<file path="src/rtl/seg7_scan_driver_if.sv">
// Display-driver bus: phase/load/value inputs toward the scan driver,
// anode/segment/status outputs back from it.
interface seg7_scan_driver_if;
   logic [3:0]  phase;
   logic        load;
   logic [15:0] din;
   logic [3:0]  dp_in;
   logic [3:0]  an;
   logic [6:0]  seg;
   logic        dp;
   logic        frame_start;
   logic        err;

   modport master (
      output phase, load, din, dp_in,
      input  an, seg, dp, frame_start, err
   );

   modport slave (
      input  phase, load, din, dp_in,
      output an, seg, dp, frame_start, err
   );
endinterface

</file>
<file path="src/rtl/seg7_scan_driver.sv">
// 4-digit multiplexed seven-segment driver fed by a one-hot ring-counter
// phase. Adds dead-time blanking between digits, frame-synchronous double
// buffering of the displayed value, leading-zero blanking and a sticky
// illegal-phase flag. Outputs are fully registered (two-stage pipe).
module seg7_scan_driver #(
   parameter int BLANK_CYC  = 4,
   parameter bit ACTIVE_LOW = 1'b1,
   parameter bit LZB        = 1'b1
) (
   input logic               clk,
   input logic               rst,
   seg7_scan_driver_if.slave bus
);

   localparam int CW = (BLANK_CYC > 0) ? $clog2(BLANK_CYC + 1) : 1;

   logic [3:0]    r_phase_q;
   logic [CW-1:0] r_blank;
   logic [15:0]   r_act_val, r_pend_val;
   logic [3:0]    r_act_dp, r_pend_dp;
   logic          r_pend_valid;
   logic          r_frame_start;
   logic          r_err;
   logic [3:0]    r_an;
   logic [6:0]    r_seg;
   logic          r_dp;

   logic          w_change, w_illegal, w_fs;
   logic [1:0]    w_idx;
   logic [3:0]    w_nib;
   logic          w_z3, w_z2, w_z1, w_lz_blank, w_en;
   logic [3:0]    w_an;
   logic [6:0]    w_seg;
   logic          w_dp;

   // Hex nibble to active-high {g,f,e,d,c,b,a}
   function automatic logic [6:0] f_decode(input logic [3:0] n);
      case (n)
         4'h0: f_decode = 7'h3F;  4'h1: f_decode = 7'h06;
         4'h2: f_decode = 7'h5B;  4'h3: f_decode = 7'h4F;
         4'h4: f_decode = 7'h66;  4'h5: f_decode = 7'h6D;
         4'h6: f_decode = 7'h7D;  4'h7: f_decode = 7'h07;
         4'h8: f_decode = 7'h7F;  4'h9: f_decode = 7'h6F;
         4'hA: f_decode = 7'h77;  4'hB: f_decode = 7'h7C;
         4'hC: f_decode = 7'h39;  4'hD: f_decode = 7'h5E;
         4'hE: f_decode = 7'h79;  default: f_decode = 7'h71;
      endcase
   endfunction

   assign w_change  = (bus.phase != r_phase_q);
   assign w_illegal = !$onehot(bus.phase);
   // A frame begins on the edge that brings the ring back to digit 0
   assign w_fs      = (bus.phase == 4'b0001) && (r_phase_q != 4'b0001);

   // Stage 1: phase capture, dead-time counter, frame pulse and error flag
   always_ff @(posedge clk) begin
      if (rst) begin
         r_phase_q     <= 4'b0001;
         r_blank       <= '0;
         r_frame_start <= 1'b0;
         r_err         <= 1'b0;
      end else begin
         r_phase_q     <= bus.phase;
         r_frame_start <= w_fs;
         r_err         <= r_err | w_illegal;
         if (w_change && !w_illegal)
            r_blank <= CW'(BLANK_CYC);
         else if (r_blank != '0)
            r_blank <= r_blank - CW'(1);
      end
   end

   // Double buffer: loads park in pending and only reach the active copy at
   // a frame boundary; a load landing on that boundary goes straight through
   always_ff @(posedge clk) begin
      if (rst) begin
         r_act_val    <= '0;
         r_act_dp     <= '0;
         r_pend_val   <= '0;
         r_pend_dp    <= '0;
         r_pend_valid <= 1'b0;
      end else if (w_fs) begin
         r_pend_valid <= 1'b0;
         if (bus.load) begin
            r_act_val <= bus.din;
            r_act_dp  <= bus.dp_in;
         end else if (r_pend_valid) begin
            r_act_val <= r_pend_val;
            r_act_dp  <= r_pend_dp;
         end
      end else if (bus.load) begin
         r_pend_val   <= bus.din;
         r_pend_dp    <= bus.dp_in;
         r_pend_valid <= 1'b1;
      end
   end

   // Digit select, leading-zero blanking and decode from stage-1 state
   always_comb begin
      w_idx = 2'd0;
      case (r_phase_q)
         4'b0010: w_idx = 2'd1;
         4'b0100: w_idx = 2'd2;
         4'b1000: w_idx = 2'd3;
         default: w_idx = 2'd0;
      endcase
      w_nib = r_act_val[{w_idx, 2'b00} +: 4];
      w_z3  = (r_act_val[15:12] == 4'h0);
      w_z2  = (r_act_val[11:8]  == 4'h0);
      w_z1  = (r_act_val[7:4]   == 4'h0);
      w_lz_blank = LZB && (((w_idx == 2'd3) && w_z3) ||
                           ((w_idx == 2'd2) && w_z3 && w_z2) ||
                           ((w_idx == 2'd1) && w_z3 && w_z2 && w_z1));
      // Illegal phase_q or dead time keeps every anode off
      w_en  = (r_blank == '0) && $onehot(r_phase_q);
      w_an  = w_en ? r_phase_q : 4'b0000;
      w_seg = w_lz_blank ? 7'h00 : f_decode(w_nib);
      w_dp  = r_act_dp[w_idx];
   end

   // Stage 2: output register with polarity applied
   always_ff @(posedge clk) begin
      if (rst) begin
         r_an  <= {4{ACTIVE_LOW}};
         r_seg <= {7{ACTIVE_LOW}};
         r_dp  <= ACTIVE_LOW;
      end else begin
         r_an  <= ACTIVE_LOW ? ~w_an  : w_an;
         r_seg <= ACTIVE_LOW ? ~w_seg : w_seg;
         r_dp  <= ACTIVE_LOW ? ~w_dp  : w_dp;
      end
   end

   assign bus.an          = r_an;
   assign bus.seg         = r_seg;
   assign bus.dp          = r_dp;
   assign bus.frame_start = r_frame_start;
   assign bus.err         = r_err;

endmodule

</file>
<file path="src/flat_wrapper.sv">
// flat-port wrapper written by rule: the top's interface ports become plain ports
module seg7_scan_driver_flat 
#(
   parameter int BLANK_CYC  = 4,
   parameter bit ACTIVE_LOW = 1'b1,
   parameter bit LZB        = 1'b1
)
  (clk, rst, bus_phase, bus_load, bus_din, bus_dp_in, bus_an, bus_seg, bus_dp, bus_frame_start, bus_err);
  seg7_scan_driver_if bus_i ();
  input logic clk;
  input logic rst;
  input wire logic [$bits(bus_i.phase)-1:0] bus_phase;
  input wire logic [$bits(bus_i.load)-1:0] bus_load;
  input wire logic [$bits(bus_i.din)-1:0] bus_din;
  input wire logic [$bits(bus_i.dp_in)-1:0] bus_dp_in;
  output wire logic [$bits(bus_i.an)-1:0] bus_an;
  output wire logic [$bits(bus_i.seg)-1:0] bus_seg;
  output wire logic [$bits(bus_i.dp)-1:0] bus_dp;
  output wire logic [$bits(bus_i.frame_start)-1:0] bus_frame_start;
  output wire logic [$bits(bus_i.err)-1:0] bus_err;
  assign bus_i.phase = bus_phase;
  assign bus_i.load = bus_load;
  assign bus_i.din = bus_din;
  assign bus_i.dp_in = bus_dp_in;
  assign bus_an = bus_i.an;
  assign bus_seg = bus_i.seg;
  assign bus_dp = bus_i.dp;
  assign bus_frame_start = bus_i.frame_start;
  assign bus_err = bus_i.err;
  seg7_scan_driver #(.BLANK_CYC(BLANK_CYC), .ACTIVE_LOW(ACTIVE_LOW), .LZB(LZB)) u_core (.clk(clk), .rst(rst), .bus(bus_i));
endmodule
</file>
<file path="config.mk">
export PLATFORM = ihp-sg13g2
export DESIGN_NAME = seg7_scan_driver_flat
export DESIGN_NICKNAME = d
export VERILOG_FILES = /design/src/rtl/seg7_scan_driver_if.sv /design/src/rtl/seg7_scan_driver.sv /design/src/flat_wrapper.sv
export SDC_FILE = /design/constraint.sdc
export NUM_CORES = 1
export LEC_CHECK = 0
export ABC_CLOCK_PERIOD_IN_PS = 3250
export BUFFER_PORTS_ARGS = -buffer_cell sg13g2_buf_2
export CAP_MARGIN = 5
export CORE_MARGIN = 22
export CORE_UTILIZATION = 55
export CTS_BUF_LIST = sg13g2_buf_8 sg13g2_buf_16
export DETAILED_ROUTE_END_ITERATION = 8
export PLACE_DENSITY = 0.79
export SETUP_SLACK_MARGIN = 0.4
export SYNTH_ARGS = -nofsm -noshare
export SYNTH_HDL_FRONTEND = slang
export SYNTH_SLANG_ARGS = --single-unit
</file>
<file path="constraint.sdc">
create_clock -name clk -period 3.25 [get_ports clk]
set_clock_uncertainty 0.05 [all_clocks]
set_input_delay 0.4875 -clock clk [delete_from_list [all_inputs] [get_ports clk]]
set_output_delay 0.4875 -clock clk [all_outputs]
set_load 0.03 [all_outputs]
</file>
Word-level counts from Yosys, hierarchy flattened
Memory sizes are Yosys's and may differ from the RTL's.
Index checks and enable logic that the tools add are counted.
{"block": "totals", "reg_bits": 62, "latchBits": 0, "ram_bits": 0, "romBits": 112, "in_bits": 27, "output_inout_bits": 14, "mem_count": 1}
{"block": "op_classes", "add_sub_neg": 7, "n_mul": 0, "n_div": 0, "magnitude_cmp": 1, "eq_ne": 11, "shifts": 1, "mux": 11, "n_bitwise": 5, "n_reduce_logical": 23}
{"name": "(no name shown)", "depth": 16, "word_bits": 7, "read_ports": 1, "rd_ports_with_merged_regs": 0, "write_ports": 0, "line_no": "seg7_scan_driver.sv:38", "source": "case (n)"}
{"op": "2-to-1 mux 16 bit", "n": 2}
{"op": "indexed part select 16 x 5 -> 4 bit", "n": 1}
{"op": "logical NOT 4 bit", "n": 3}
{"op": "2-to-1 mux 4 bit", "n": 3}
{"op": "logical AND 1 bit", "n": 9}
{"op": "adder 1 x 1 -> 2 bit", "n": 4}
{"op": "2-to-1 mux 7 bit", "n": 1}
{"op": "NOT 7 bit", "n": 1}
{"op": "adder 3 bit", "n": 2}
{"op": "equality test 3 x 1 -> 1 bit (second input constant)", "n": 2}
{"op": "2-to-1 mux 3 bit", "n": 2}
{"op": "one-hot mux 2 bit (3 select lines)", "n": 1}
{"op": "equality test 2 bit (second input constant)", "n": 2}
{"op": "equality test 4 x 1 -> 1 bit (second input constant)", "n": 1}
{"op": "equality test 4 x 2 -> 1 bit (second input constant)", "n": 1}
{"op": "equality test 4 x 3 -> 1 bit (second input constant)", "n": 1}
{"op": "equality test 4 bit (second input constant)", "n": 1}
{"op": "inequality test 4 x 1 -> 1 bit (second input constant)", "n": 1}
{"op": "inequality test 4 bit", "n": 1}
{"op": "NOT 4 bit", "n": 1}
{"op": "AND reduction 2 bit", "n": 2}
{"op": "nonzero test 2 bit", "n": 2}
{"op": "OR reduction 2 bit", "n": 2}
{"op": "logical NOT 3 bit", "n": 1}
{"op": "10 further kinds", "n": 12}

Depth between registers and ports, before layout
Gate-level depths: netlist (run 1).
{"block": "depth", "depth_word": 9, "ltp_mapped": 9, "ltp_nobuf": 6}

Worst setup path before layout (run 1)
No wires, ideal clock.
{"block": "synth_timing", "kind": "register to register", "from": "reg u_core.r_phase_q[3]", "to": "reg u_core.r_seg[3] (netlist: u_core.bus.seg[3])", "setup_time_ns": 0.117, "arrival_time_ns": 1.177, "required_ns": 3.083, "setup_slack_ns": 1.906, "stages_incl_launch_ff": 9, "path_buffers": 2, "synth_period_minus_slack_ns": 1.344, "cell_sequence": "dfrbpq_1 > nor2b_2 > o21ai_1 > buf_8 > mux4_1 > buf_4 > nor2_1 > a21o_1 > a21o_1"}
{"block": "synth_via", "elab_chain_cells": 9, "word_cells_on_any_way": 19, "classes_between": "6 x eq/ne; 1 x shift; 2 x mux; 1 x bitwise; 8 x reduce/logical; 1 x memory"}
{"item": "start: declaration", "line_no": "seg7_scan_driver.sv:17", "source": "logic [3:0] r_phase_q;"}
{"item": "start signal: assignment", "line_no": "seg7_scan_driver.sv:63", "source": "r_phase_q <= bus.phase;"}
{"item": "equality test 4 bit (tied with other cells)", "line_no": "seg7_scan_driver.sv:101", "source": "case (r_phase_q)"}
{"item": "one-hot mux 2 bit (3 select lines) (*)", "line_no": "seg7_scan_driver.sv:101"}
{"item": "branches (longest 5 deep; another with memory (16 x 7 bit))"}
{"item": "2-to-1 mux 7 bit (*)", "line_no": "seg7_scan_driver.sv:117", "source": "w_seg = w_lz_blank ? 7'h00 : f_decode(w_nib);"}
{"item": "NOT 7 bit (*)", "line_no": "seg7_scan_driver.sv:129", "source": "r_seg <= ACTIVE_LOW ? ~w_seg : w_seg;"}
{"item": "end signal: assignment", "line_no": "seg7_scan_driver.sv:125", "source": "r_seg <= {7{ACTIVE_LOW}};"}
{"item": "end signal: assignment", "line_no": "seg7_scan_driver.sv:129"}
{"item": "end: declaration", "line_no": "seg7_scan_driver.sv:25", "source": "logic [6:0] r_seg;"}
Mark *: on every way between the ends.
A chain may end at the register's enable or synchronous reset.

Worst setup path in the final report (run 1)
{"block": "layout_timing", "from": "reg u_core.r_phase_q[3]", "to": "reg u_core.r_seg[0] (netlist: u_core.bus.seg[0])"}
The elaborated chain is that of the path after synthesis.

==> summary.txt, run 1 <==
Synthesis
  – Synthesized flop and latch total: between 60 and 70
  – Post-synth cell types: 29
  – Yosys warnings: 1
  – Synth Flop Type: dfrbpq_1
  – Syn_area_per_cell: about 17 um^2
  – Post-synthesis sequential area ratio: 0.524
  – Netlist Area Pre-Place: about 0.0058 mm^2
  – Mapped Cells: between 300 and 400

Route
  – Vias: 2557
  – Metal2 WL: 5470 um
  – Antenna Nets Post-Route: 0
  – Drt pass-1 iters: 4
  – DR WL Metal4: 277 um
  – Metal3 wire len: about 3900 um
  – DR DRC count: 0
  – Initial DRC Count: approximately 180
  – Post-Route WL: approximately 9700 um
  – WL/cell: roughly 21 um
  – Vias per cell: 5.55

Cells and area
  – Fillers: 474
  – Area growth syn-to-layout: 26.5%
  – Non-filler instance count after layout: ~460
  – Final net count: 488
  – Antenna cell count: 0
  – Final instance area: approximately 0.0073 mm^2
  – Most frequent cells in the layout: 62 x dfrbpq_1, 62 x tiehi, 52 x nor2_1
  – Layout cell share with drive strength beyond 1: 0.128

Clock network
  – Hold Buf Count CTS: 0
  – Sink Count: 62
  – Worst-Skew Late Latency: between 0.2 and 0.3 ns
  – Root buffer cell: buf_8
  – CTS tree: built
  – Clock-pin slew on the worst setup and hold paths: 0.03 ns
  – H-tree depth: 4
  – CTS Buf Count: 17
  – Buffer depth of the longest clock path: 2
  – Post-CTS Setup Repair Bufs: 0
  – # resized after CTS: 0

Placement
  – Placed cells: between 400 and 500
  – Number of port buffers: 40
  – Post-placement cell area: approximately 0.0066 mm^2
  – HPWL after DPL: around 7400 um
  – Worst slack, placed: 1.27 ns
  – GP Congestion: ~0.51

Global routing
  – First-pass GRT wire length: ~16000 um
  – Total GRT Usage: 0.0659
  – Pin count of the biggest net entering global routing: 17
  – GRT overflow: 0
  – Grt peak-use layer: Metal2
  – Vias in the first global route: 2643
  – GR Layer Usage Metal3: 0.0932
  – Metal2 Usage GRT: 0.181
  – GR Util Metal4: 0.000863
  – Initial antenna violation count: 0

STA
  – Final setup viols: 0
  – Max-slew headroom: 0.714
  – Max-fanout violation count: 1
  – Crit path time final: 1.99 ns
  – Slew at the pin closest to its max-slew limit: roughly 0.72 ns
  – Final worst slack: roughly 1.3 ns
  – Fin. max-slew vios: 0
  – Fin Setup TNS: 0 ns
  – Max Fclk: between 0.5 and 0.6 GHz
  – RSZ-0062 raised after global routing: false
  – Final period util: 0.612
  – Final hold vios: 0

Die
  – Chip height: around 150 um
  – Full die area: around 0.022 mm^2
  – Initial Util: 0.577
  – Die Width: roughly 150 um
  – CORE AREA: approximately 0.01 mm^2
  – Cell row count: 26
  – Tap Count: 0
  – I/O Pins: 41

Hold path
  – HP Class: register to register

Worst setup path
  – Startpoint Class: register
  – Largest stage delay, worst path: 0.57 ns
  – Worst R2R End: u_core.bus.seg[0]
  – Slack of the worst reg-to-reg path: 1.26 ns
  – Slowest-stage cell, CP: o21ai_1
  – Setup CP Type: register to register
  – Worst Path Max Fanout: 8
  – CP Launch Point: u_core.r_phase_q[3]
  – Worst path cell trace: nor2b_2 -> o21ai_1 -> mux4_1 -> buf_1 -> nor2_1 -> nand3b_1 -> nand4_1
  – Crit path DAT: between 2 and 2.5 ns
  – Critical register-to-register path startpoint: u_core.r_phase_q[3]
  – CP endpoint: u_core.bus.seg[0]
  – Crit end category: register
  – WP data required: between 3 and 4 ns
  – Depth of the worst register-to-register path: 7

Power
  – Leak: 0.212 uW
  – PwrDens: between 300 and 400 mW/mm^2
  – Peak supply drop: around 2.8 mV

Job
  – Max-capacitance violation count: 0

Status
  – Outcome: finished with violations
  – Failing checks: fanout limit
## report_power, final
| group | internal [uW] | switching, uW |
|---|---|---|
| Sequential | 1060 | 12.2 |
| Combinational | 57.5 | 72.6 |
| Clock | 736 | 266 |
| Total | 1850 | 351 |
## sequential cells by signal (all words and copies together) (netlist names), 3 cells and up
register,flops
u_core.r_blank,3
u_core.bus.an,4
u_core.r_phase_q,4
u_core.bus.seg,7
u_core.r_pend_val,16
u_core.r_act_val,16
u_core.r_pend_dp,4
u_core.r_act_dp,4
## critical path, delay by kind of cell, from the launching register on
kind	cells	cell delay, ns
DFF	1	0.24
and+or+nand+nor	4	0.44
muxes	1	0.41
AOI/OAI and AO/OA	1	0.57
buffers and inverters	1	0.15
## metal layers
metal   share of wire  up-vias
Metal1              -     1386
Metal2           0.57     1114
Metal3           0.40       57
Metal4          0.029        0
Metal5              0        -
## layout make-up
| type | count | area, um^2 | area share |
|---|---|---|---|
| clock inverters | 2 | 10.9 | 0.00148 |
| tie cells | 62 | 450 | 0.0613 |
| repair buffers | 64 | 537 | 0.0732 |
| clock buffers | 17 | 749 | 0.102 |
| flip-flops and latches | 62 | 3040 | 0.414 |
| inverters | 14 | 76.2 | 0.0104 |
| multi-input cells | 240 | 2470 | 0.337 |
## cells by family after synthesis
group                  count (synthesis)  synth area share
AND/OR/NAND/NOR                      163             0.231
XOR/XNOR                               7            0.0175
AO/OA/AOI/OAI                         43            0.0695
other                                  1           0.00125
flip-flops                            62             0.524
multiplexers                          27             0.109
buffers and inverters                 35            0.0479
## worst min-delay path by stage
| stage | start | to | slack, ns | cells past startpoint |
|---|---|---|---|---|
| floorplan | u_core.r_pend_dp[0] | u_core.r_pend_dp[0] | 0.23 | 2 |
| global placement | u_core.bus.err | u_core.bus.err | 0.23 | 2 |
| detailed placement | u_core.bus.err | u_core.bus.err | 0.24 | 2 |
| CTS | u_core.bus.err | u_core.bus.err | 0.25 | 2 |
| global route | u_core.r_pend_val[2] | u_core.r_pend_val[2] | 0.26 | 2 |
| finish | u_core.bus.err | u_core.bus.err | 0.24 | 2 |
## synthesized netlist by cell type, types with 3 or more instances
cell type  count  area share
nand2b_1       4      0.0063
nand3b_1       3      0.0066
o21ai_1       11       0.017
nand4_1        4      0.0075
nor2b_1        4      0.0063
nand2_1       46       0.058
buf_1         16       0.020
mux2_1        20       0.063
inv_1         14       0.013
nor3_1        25       0.039
nor2_1        52       0.065
xnor2_1        5       0.013
a21oi_1       28       0.044
nand3_1        8       0.013
dfrbpq_1      62        0.52
mux4_1         7       0.046
nor4_1         6       0.011
and2_1         6      0.0094
a21o_1         3      0.0066
## per-stage QoR
step / util / total power (uW) / hold slack, ns
finish: 0.730 / 2200 / 0.240
global route: 0.730 / 2270 / 0.259
CTS: 0.730 / 2220 / 0.246
detailed placement: 0.654 / 1210 / 0.237
global placement: 0.654 / 1200 / 0.232
floorplan: - / 1170 / 0.227
(Power assumes the default switching activity.)
==> inputs of run 2 (changes only) <==
--- a/config.mk
+++ b/config.mk
@@ -5,14 +5,14 @@
 export SDC_FILE = /design/constraint.sdc
 export NUM_CORES = 1
 export LEC_CHECK = 0
-export ABC_CLOCK_PERIOD_IN_PS = 3250
+export ABC_CLOCK_PERIOD_IN_PS = 1800
 export BUFFER_PORTS_ARGS = -buffer_cell sg13g2_buf_2
 export CAP_MARGIN = 5
 export CORE_MARGIN = 22
-export CORE_UTILIZATION = 55
+export CORE_UTILIZATION = 52
 export CTS_BUF_LIST = sg13g2_buf_8 sg13g2_buf_16
 export DETAILED_ROUTE_END_ITERATION = 8
-export PLACE_DENSITY = 0.79
+export PLACE_DENSITY = 0.78
 export SETUP_SLACK_MARGIN = 0.4
 export SYNTH_ARGS = -nofsm -noshare
 export SYNTH_HDL_FRONTEND = slang
==> constraint.sdc (replaced) <==
create_clock -name clk -period 1.8 [get_ports clk]
set_clock_uncertainty 0.05 [all_clocks]
set_input_delay 0.27 -clock clk [delete_from_list [all_inputs] [get_ports clk]]
set_output_delay 0.27 -clock clk [all_outputs]
set_load 0.03 [all_outputs]
==> run 2 against run 1 <==
Effect of this change:
- the run still ends with fanout limit unresolved
- combinational power is 96% higher
- wire length up 4.6%
- die area grew 4.0%
- critical path depth is 1 higher
- fmax grew 37%
- count of clock-buffer cells in the layout is the same
- cell count is 7.2% higher
- global-route usage is 0.069 points lower
- clock power is 81% higher
- utilization is 1.2 points lower
- first-iteration DRC count decreased by 1.1%
- register-to-register slack got worse by 0.92 ns
- critical path type unchanged
- critical endpoint is now u_core.bus.seg[1]
- largest power group unchanged
- highest routed layer unchanged
==> summary.txt, run 2 (same netlist as run 1, synthesis figures left out) <==
Global routing
  – Pin count of the biggest net entering global routing: 17 (unchanged)
  – First-pass GRT wire length: 16200 um (was 16000 um)
  – Vias in the first global route: 2731 (was 2643)
  – Initial antenna violation count: 0 (unchanged)
  – GRT overflow: 0 (unchanged)
  – Total GRT Usage: 0.0653 (was 0.0659)

Worst setup path
  – Setup CP Type: register to register (unchanged)
  – Crit end category: register (unchanged)
  – Worst path cell trace: nor2b_2 -> o21ai_1 -> buf_4 -> buf_8 -> mux4_1 -> and2_2 -> o21ai_1 -> nand3_1 (was nor2b_2 -> o21ai_1 -> mux4_1 -> buf_1 -> nor2_1 -> nand3b_1 -> nand4_1)
  – Crit path buffers/inverters: 2 (was 1)
  – Worst Path Max Fanout: 6 (was 8)
  – Slack of the worst reg-to-reg path: 0.35 ns (was 1.26 ns)
  – Depth of the worst register-to-register path: 8 (was 7)
  – Slowest-stage cell, CP: mux4_1 (was o21ai_1)
  – Crit path DAT: 1.55 ns (was 2.10 ns)
  – CP endpoint: u_core.bus.seg[1] (was u_core.bus.seg[0])
  – Startpoint Class: register (unchanged)
  – Crit. path cell count: 8 (was 7)
  – CP Launch Point: u_core.r_phase_q[1] (was u_core.r_phase_q[3])
  – WP data required: 1.90 ns (was 3.37 ns)
  – Crit path top cell by count: o21ai_1
  – Top cell family by delay on the critical path: simple AND/OR/NAND/NOR gates (was compound AO/OA/AOI/OAI gates)
  – Critical register-to-register path startpoint: u_core.r_phase_q[1] (was u_core.r_phase_q[3])
  – Worst R2R End: u_core.bus.seg[1] (was u_core.bus.seg[0])
  – Largest stage delay, worst path: 0.30 ns (was 0.57 ns)

Clock network
  – Sink Count: 62 (unchanged)
  – Buffer depth of the longest clock path: 2 (unchanged)
  – CTS Buf Count: 17 (unchanged)
  – Root buffer cell: buf_8 (unchanged)
  – Clock-pin slew on the worst setup and hold paths: 0.03 ns (about the same)
  – Worst-Skew Late Latency: 0.29 ns (about the same)
  – CTS tree: built (unchanged)
  – H-tree depth: 4 (unchanged)

Route
  – WL/cell: 20.4 um (was 20.9 um)
  – Drt pass-1 iters: 4 (unchanged)
  – Vias per cell: 5.31 (was 5.55)
  – Antenna Nets Post-Route: 0 (unchanged)
  – Initial DRC Count: 175 (was 177)
  – DR WL Metal4: 260 um (was 277 um)
  – Vias: 2623 (was 2557)
  – Metal2 WL: 5620 um (was 5470 um)
  – Metal3 wire len: 4210 um (was 3910 um)
  – DR DRC count: 0 (unchanged)
  – Post-Route WL: 10100 um (was 9650 um)

STA
  – Max-fanout violation count: 1 (unchanged)
  – Final period util: 0.808 (was 0.612)
  – Fin Setup TNS: 0 ns (unchanged)
  – Max-slew headroom: 0.889 (was 0.714)
  – Final setup viols: 0 (unchanged)
  – RSZ-0062 raised after global routing: true (was false)
  – Crit path time final: 1.45 ns (was 1.99 ns)
  – Max Fclk: 0.688 GHz (was 0.503 GHz)
  – Slew at the pin closest to its max-slew limit: 0.279 ns (was 0.718 ns)
  – Final hold vios: 0 (unchanged)
  – Fin. max-slew vios: 0 (unchanged)

Die
  – Cell row count: 27 (was 26)
  – Die Width: 150 um (was 147 um)
  – CORE AREA: 0.0107 mm^2 (was 0.0100 mm^2)
  – Full die area: 0.0224 mm^2 (was 0.0215 mm^2)
  – Tap Count: 0 (unchanged)
  – I/O Pins: 41 (unchanged)
  – Chip height: 150 um (was 147 um)
  – Initial Util: 0.540 (was 0.577)

Power
  – PwrDens: 519 mW/mm^2 (was 300 mW/mm^2)
  – Leak: 0.242 uW (was 0.212 uW)
  – Peak supply drop: 3.13 mV (was 2.77 mV)

Cells and area
  – Final net count: 521 (was 488)
  – Antenna cell count: 0 (unchanged)
  – Non-filler instance count after layout: 494 (was 461)
  – Area growth syn-to-layout: 32.9% (was 26.5%)
  – Commonest non-fill, non-tap cell in the layout: tiehi
  – Most frequent cells in the layout: 62 x tiehi, 59 x dfrbpq_1, 48 x nor2_1, 48 x buf_2, 45 x nand2_1 (was 62 x dfrbpq_1, 62 x tiehi, 52 x nor2_1)
  – Layout cell share with drive strength beyond 1: 0.176 (was 0.128)

Status
  – Outcome: finished with violations (unchanged)
  – Failing checks: fanout limit (unchanged)

Hold path
  – HP Class: input pin to register (was register to register)

Job
  – Max-capacitance violation count: 0 (unchanged)

Placement
  – Number of port buffers: 40 (unchanged)
  – Placed cells: 445 (was 442)
  – GP Congestion: 0.493 (was 0.509)
  – HPWL after DPL: 7450 um (was 7390 um)
-- run 2: changes by cell type in the layout (fill, tap and decap cells not counted), moves of 3 or more --
cell / delta
buf_4: +4
buf_2: +8
buf_1: +19
dfrbpq_2: +3
nor2_1: -4
nor2_2: +4
dfrbpq_1: -3
-- run 2: repair_timing --
action	CTS	global route
cloned	0	0
setup buffers	15	15
hold endpoints to repair	0	0
hold buffers	0	0
setup endpoints to repair	44	42
gates resized for setup	10	14
pin swaps	2	8
-- run 2: metrics by stage --
step                      setup slack (ns)  total power [uW]  utilization  hold WS, ns  area, um^2
after floorplan                      0.456              2110            -        0.227        6240
after global placement               0.287              2170        0.615        0.234        6600
after detailed placement             0.215              2180        0.615        0.241        6600
after CTS                            0.372              4020        0.702       0.0938        7530
after global routing                 0.293              4120        0.718       0.0970        7700
final                                0.346              4000        0.718        0.107        7700
-- run 2: worst register-to-register path: stages, from the launching register on --
cell      delay (ns)
dfrbpq_2        0.21
nor2b_2         0.10
o21ai_1         0.11
buf_4           0.16
buf_8           0.09
mux4_1          0.30
and2_2          0.13
o21ai_1         0.08
nand3_1         0.09
-- run 2: power by group --
part / internal [uW] / switching, uW / total [uW]
sequential: 1910 / 21.7 / 1940
combinational: 118 / 138 / 255
clock: 1330 / 481 / 1810
total: 3360 / 640 / 4000
-- run 2: worst min path at each step --
stage                              start                    to  cells past startpoint
detailed placement  u_core.r_pend_val[8]  u_core.r_pend_val[8]                      2
global placement          u_core.bus.err        u_core.bus.err                      2
global route                bus_dp_in[1]   u_core.r_pend_dp[1]                      3
finish                      bus_dp_in[1]   u_core.r_pend_dp[1]                      3
floorplan            u_core.r_pend_dp[0]   u_core.r_pend_dp[0]                      2
CTS                         bus_dp_in[1]   u_core.r_pend_dp[1]                      3
-- run 2: cell type report --
type / count / area (um^2)
Sequential cell: 62 / 3040
Fill cell: 481 / 3020
Multi-Input combinational cell: 240 / 2520
Timing Repair Buffer: 97 / 853
Clock buffer: 17 / 749
Tie cell: 62 / 450
Inverter: 14 / 76.2
Clock inverter: 2 / 10.9
-- run 2: layer usage --
layer / global-route usage / share of wire / vias to the layer above
Metal1: - / - / 1453
Metal2: 0.169 / 0.56 / 1124
Metal3: 0.100 / 0.42 / 46
Metal4: 0 / 0.026 / 0
Metal5: 0 / 0 / -
==> inputs of run 3 (changes only) <==
--- a/config.mk
+++ b/config.mk
@@ -5,7 +5,8 @@
 export SDC_FILE = /design/constraint.sdc
 export NUM_CORES = 1
 export LEC_CHECK = 0
-export ABC_CLOCK_PERIOD_IN_PS = 1800
+export ABC_AREA = 1
+export ABC_CLOCK_PERIOD_IN_PS = 1300
 export BUFFER_PORTS_ARGS = -buffer_cell sg13g2_buf_2
 export CAP_MARGIN = 5
 export CORE_MARGIN = 22
==> constraint.sdc (replaced) <==
create_clock -name clk -period 1.3 [get_ports clk]
set_clock_uncertainty 0.05 [all_clocks]
set_input_delay 0.195 -clock clk [delete_from_list [all_inputs] [get_ports clk]]
set_output_delay 0.195 -clock clk [all_outputs]
set_load 0.03 [all_outputs]
==> run 3 against run 2 <==
Effect of this change:
- the flow finishes with violations (fanout limit, setup timing)
- critical path type unchanged
- global-route usage increased by 0.61 points
- largest cell class unchanged
- non-clock buffer count increased by 10
- cell area increased by 9.5%
==> summary.txt, run 3 <==
Status
  – Outcome: finished with violations (unchanged)
  – Failing checks: fanout limit, setup timing (was fanout limit)

Placement
  – GP Congestion: 0.498 (was 0.493)
  – HPWL after DPL: 8190 um (was 7450 um)
  – Post-placement cell area: 0.00689 mm^2 (was 0.00660 mm^2)
  – Worst slack, placed: -0.0986 ns (was 0.215 ns)
  – Number of port buffers: 40 (unchanged)
  – Placed cells: 530 (was 445)

Global routing
  – Pin count of the biggest net entering global routing: 17 (unchanged)
  – Total GRT Usage: 0.0714 (was 0.0653)
  – First-pass GRT wire length: 18100 um (was 16200 um)
  – GRT overflow: 0 (unchanged)
  – Initial antenna violation count: 0 (unchanged)
  – Vias in the first global route: 3072 (was 2731)

Clock network
  – CTS Buf Count: 17 (unchanged)
  – Root buffer cell: buf_8 (unchanged)
  – H-tree depth: 4 (unchanged)
  – Hold Buf Count CTS: 0 (unchanged)
  – Buffer depth of the longest clock path: 2 (unchanged)
  – CTS tree: built (unchanged)
  – Worst-Skew Late Latency: 0.29 ns (about the same)
  – Sink Count: 62 (unchanged)
  – Clock-pin slew on the worst setup and hold paths: 0.03 ns (about the same)

Synthesis
  – Cell taking the most area after synthesis: dfrbpq_1 (unchanged)
  – Commonest cells post-synth: 67 x o21ai_1, 62 x dfrbpq_1, 62 x nand2_1 (was 62 x dfrbpq_1, 52 x nor2_1, 46 x nand2_1)
  – Yosys warnings: 1 (unchanged)
  – Mapped Cells: 403 (was 338)
  – Post-synthesis sequential area ratio: 0.517 (was 0.524)
  – Most numerous cell in the Yosys netlist: o21ai_1 (was dfrbpq_1)
  – Top post-synthesis cells by area: dfrbpq_1 52%, o21ai_1 10%, a21oi_1 7.7% (was dfrbpq_1 52%, nor2_1 6.5%, mux2_1 6.3%)
  – Synthesized flop and latch total: 62 (unchanged)
  – Post-synth cell types: 22 (was 29)
  – Netlist Area Pre-Place: 0.00587 mm^2 (was 0.00580 mm^2)
  – Synth Flop Type: dfrbpq_1 (unchanged)
  – Yosys top cell area share: 0.517 (was 0.524)
  – Syn_area_per_cell: 14.6 um^2 (was 17.2 um^2)

Die
  – Die Width: 150 um (about the same)
  – Initial Util: 0.542 (was 0.540)
  – Cell row count: 27 (unchanged)
  – I/O Pins: 41 (unchanged)
  – Tap Count: 0 (unchanged)
  – Full die area: 0.0226 mm^2 (was 0.0224 mm^2)
  – CORE AREA: 0.0108 mm^2 (was 0.0107 mm^2)
  – Chip height: 150 um (about the same)

STA
  – Final worst slack: -0.0372 ns (was 0.346 ns)
  – Slew at the pin closest to its max-slew limit: 0.241 ns (was 0.279 ns)
  – Fin Setup TNS: -0.189 ns (was 0 ns)
  – Max-fanout violation count: 1 (unchanged)
  – Max-slew headroom: 0.904 (was 0.889)
  – Final setup viols: 6 (was 0)
  – Final period util: 1.03 (was 0.808)
  – Final hold vios: 0 (unchanged)
  – Fin. max-slew vios: 0 (unchanged)
  – Crit path time final: 1.34 ns (was 1.45 ns)
  – Max Fclk: 0.748 GHz (was 0.688 GHz)
  – RSZ-0062 raised after global routing: true (unchanged)

Worst setup path
  – Setup CP Type: register to register (unchanged)
  – Crit end category: register (unchanged)
  – Startpoint Class: register (unchanged)
  – WP data required: 1.41 ns (was 1.90 ns)
  – Worst Path Max Fanout: 8 (was 6)
  – Crit path DAT: 1.45 ns (was 1.55 ns)

Route
  – Vias per cell: 5.27 (was 5.31)
  – Drt pass-1 iters: 4 (unchanged)
  – WL/cell: 20.1 um (was 20.4 um)
  – DR DRC count: 0 (unchanged)
  – Post-Route WL: 11700 um (was 10100 um)
  – Antenna Nets Post-Route: 0 (unchanged)
  – Vias: 3063 (was 2623)
  – Initial DRC Count: 222 (was 175)

Cells and area
  – Multi-input gate area: 0.00249 mm^2 (was 0.00252 mm^2)
  – Layout cell share with drive strength beyond 1: 0.234 (was 0.176)
  – Final instance area: 0.00844 mm^2 (was 0.00770 mm^2)
  – Register area: 0.00304 mm^2 (about the same)
  – Most frequent cells in the layout: 67 x o21ai_1, 62 x inv_1, 62 x tiehi (was 62 x tiehi, 59 x dfrbpq_1, 48 x nor2_1, 48 x buf_2, 45 x nand2_1)
  – Fillers: 470 (was 481)
  – Antenna cell count: 0 (unchanged)
  – Area growth syn-to-layout: 43.7% (was 32.9%)
  – Non-filler instance count after layout: 581 (was 494)
  – Final net count: 595 (was 521)
  – Commonest non-fill, non-tap cell in the layout: o21ai_1 (was tiehi)

Power
  – Tot Pwr: 5800 uW (was 4000 uW)
  – Leak: 0.217 uW (was 0.242 uW)
  – PwrDens: 688 mW/mm^2 (was 519 mW/mm^2)
  – Peak supply drop: 6.01 mV (was 3.13 mV)

Job
  – Max-capacitance violation count: 0 (unchanged)

Hold path
  – HP Class: input pin to register (unchanged)
[run 3: power by group]
part           internal [uW]  switching, uW
clock                   1870            723
sequential              2670           26.1
combinational            213            293
total                   4760           1040
[run 3: area by class of cell]
cell class | instances | share of cell area
inverters | 52 | 0.0359
flip-flops and latches | 62 | 0.361
clock buffers | 17 | 0.0888
clock inverters | 15 | 0.00968
tie cells | 62 | 0.0533
repair buffers | 107 | 0.156
multi-input cells | 266 | 0.295
[run 3: worst paths after layout]
| path | startpoint | depth (start not counted) | endpoint | slack [ns] |
|---|---|---|---|---|
| hold / removal | bus_phase[1] | 3 | u_core.r_phase_q[1] | 0.06 |
| setup reg to reg | u_core.r_phase_q[3] | 9 | u_core.bus.seg[0] | -0.04 |
| hold reg to reg | u_core.r_pend_dp[0] | 2 | u_core.r_pend_dp[0] | 0.24 |
| setup / recovery | u_core.r_phase_q[3] | 9 | u_core.bus.seg[0] | -0.04 |
[run 3: metrics by stage]
stage           util  hold slack [ns]
2_1_floorplan      -            0.216
3_3_place_gp   0.636            0.228
3_5_place_dp   0.636            0.231
4_1_cts        0.746           0.0345
5_1_grt        0.779           0.0481
6_report       0.779           0.0567
[run 3: kinds of logic after synthesis]
| group | after synthesis | share of synthesized area |
|---|---|---|
| AND/OR/NAND/NOR | 142 | 0.202 |
| AO/OA/AOI/OAI | 117 | 0.181 |
| buffers and inverters | 74 | 0.0816 |
| flip-flops | 62 | 0.517 |
| XOR/XNOR | 7 | 0.0173 |
| other | 1 | 0.00124 |
[run 3: routing by layer]
metal	up-vias	global-route usage	wire [um]
Metal3	81	0.101	4430
Metal2	1320	0.194	6590
Metal4	0	0.00314	647
Metal5	-	0	0
Metal1	1662	-	-
[run 3: repair_timing]
| item | in CTS | in global routing |
|---|---|---|
| pin swaps | 20 | 12 |
| endpoints found under the setup margin | 56 | 55 |
| setup buffers | 12 | 7 |
| gates resized for setup | 45 | 37 |
| cloned | 0 | 0 |
[run 3: worst max-delay path, cell delays in order (launching register included)]
cell	delay (ns)
dfrbpq_2	0.21
xor2_1	0.18
buf_2	0.16
nand3_1	0.09
nand3_1	0.08
nand2_2	0.13
buf_2	0.13
nand2_2	0.04
nand3_1	0.09
nand3_1	0.06
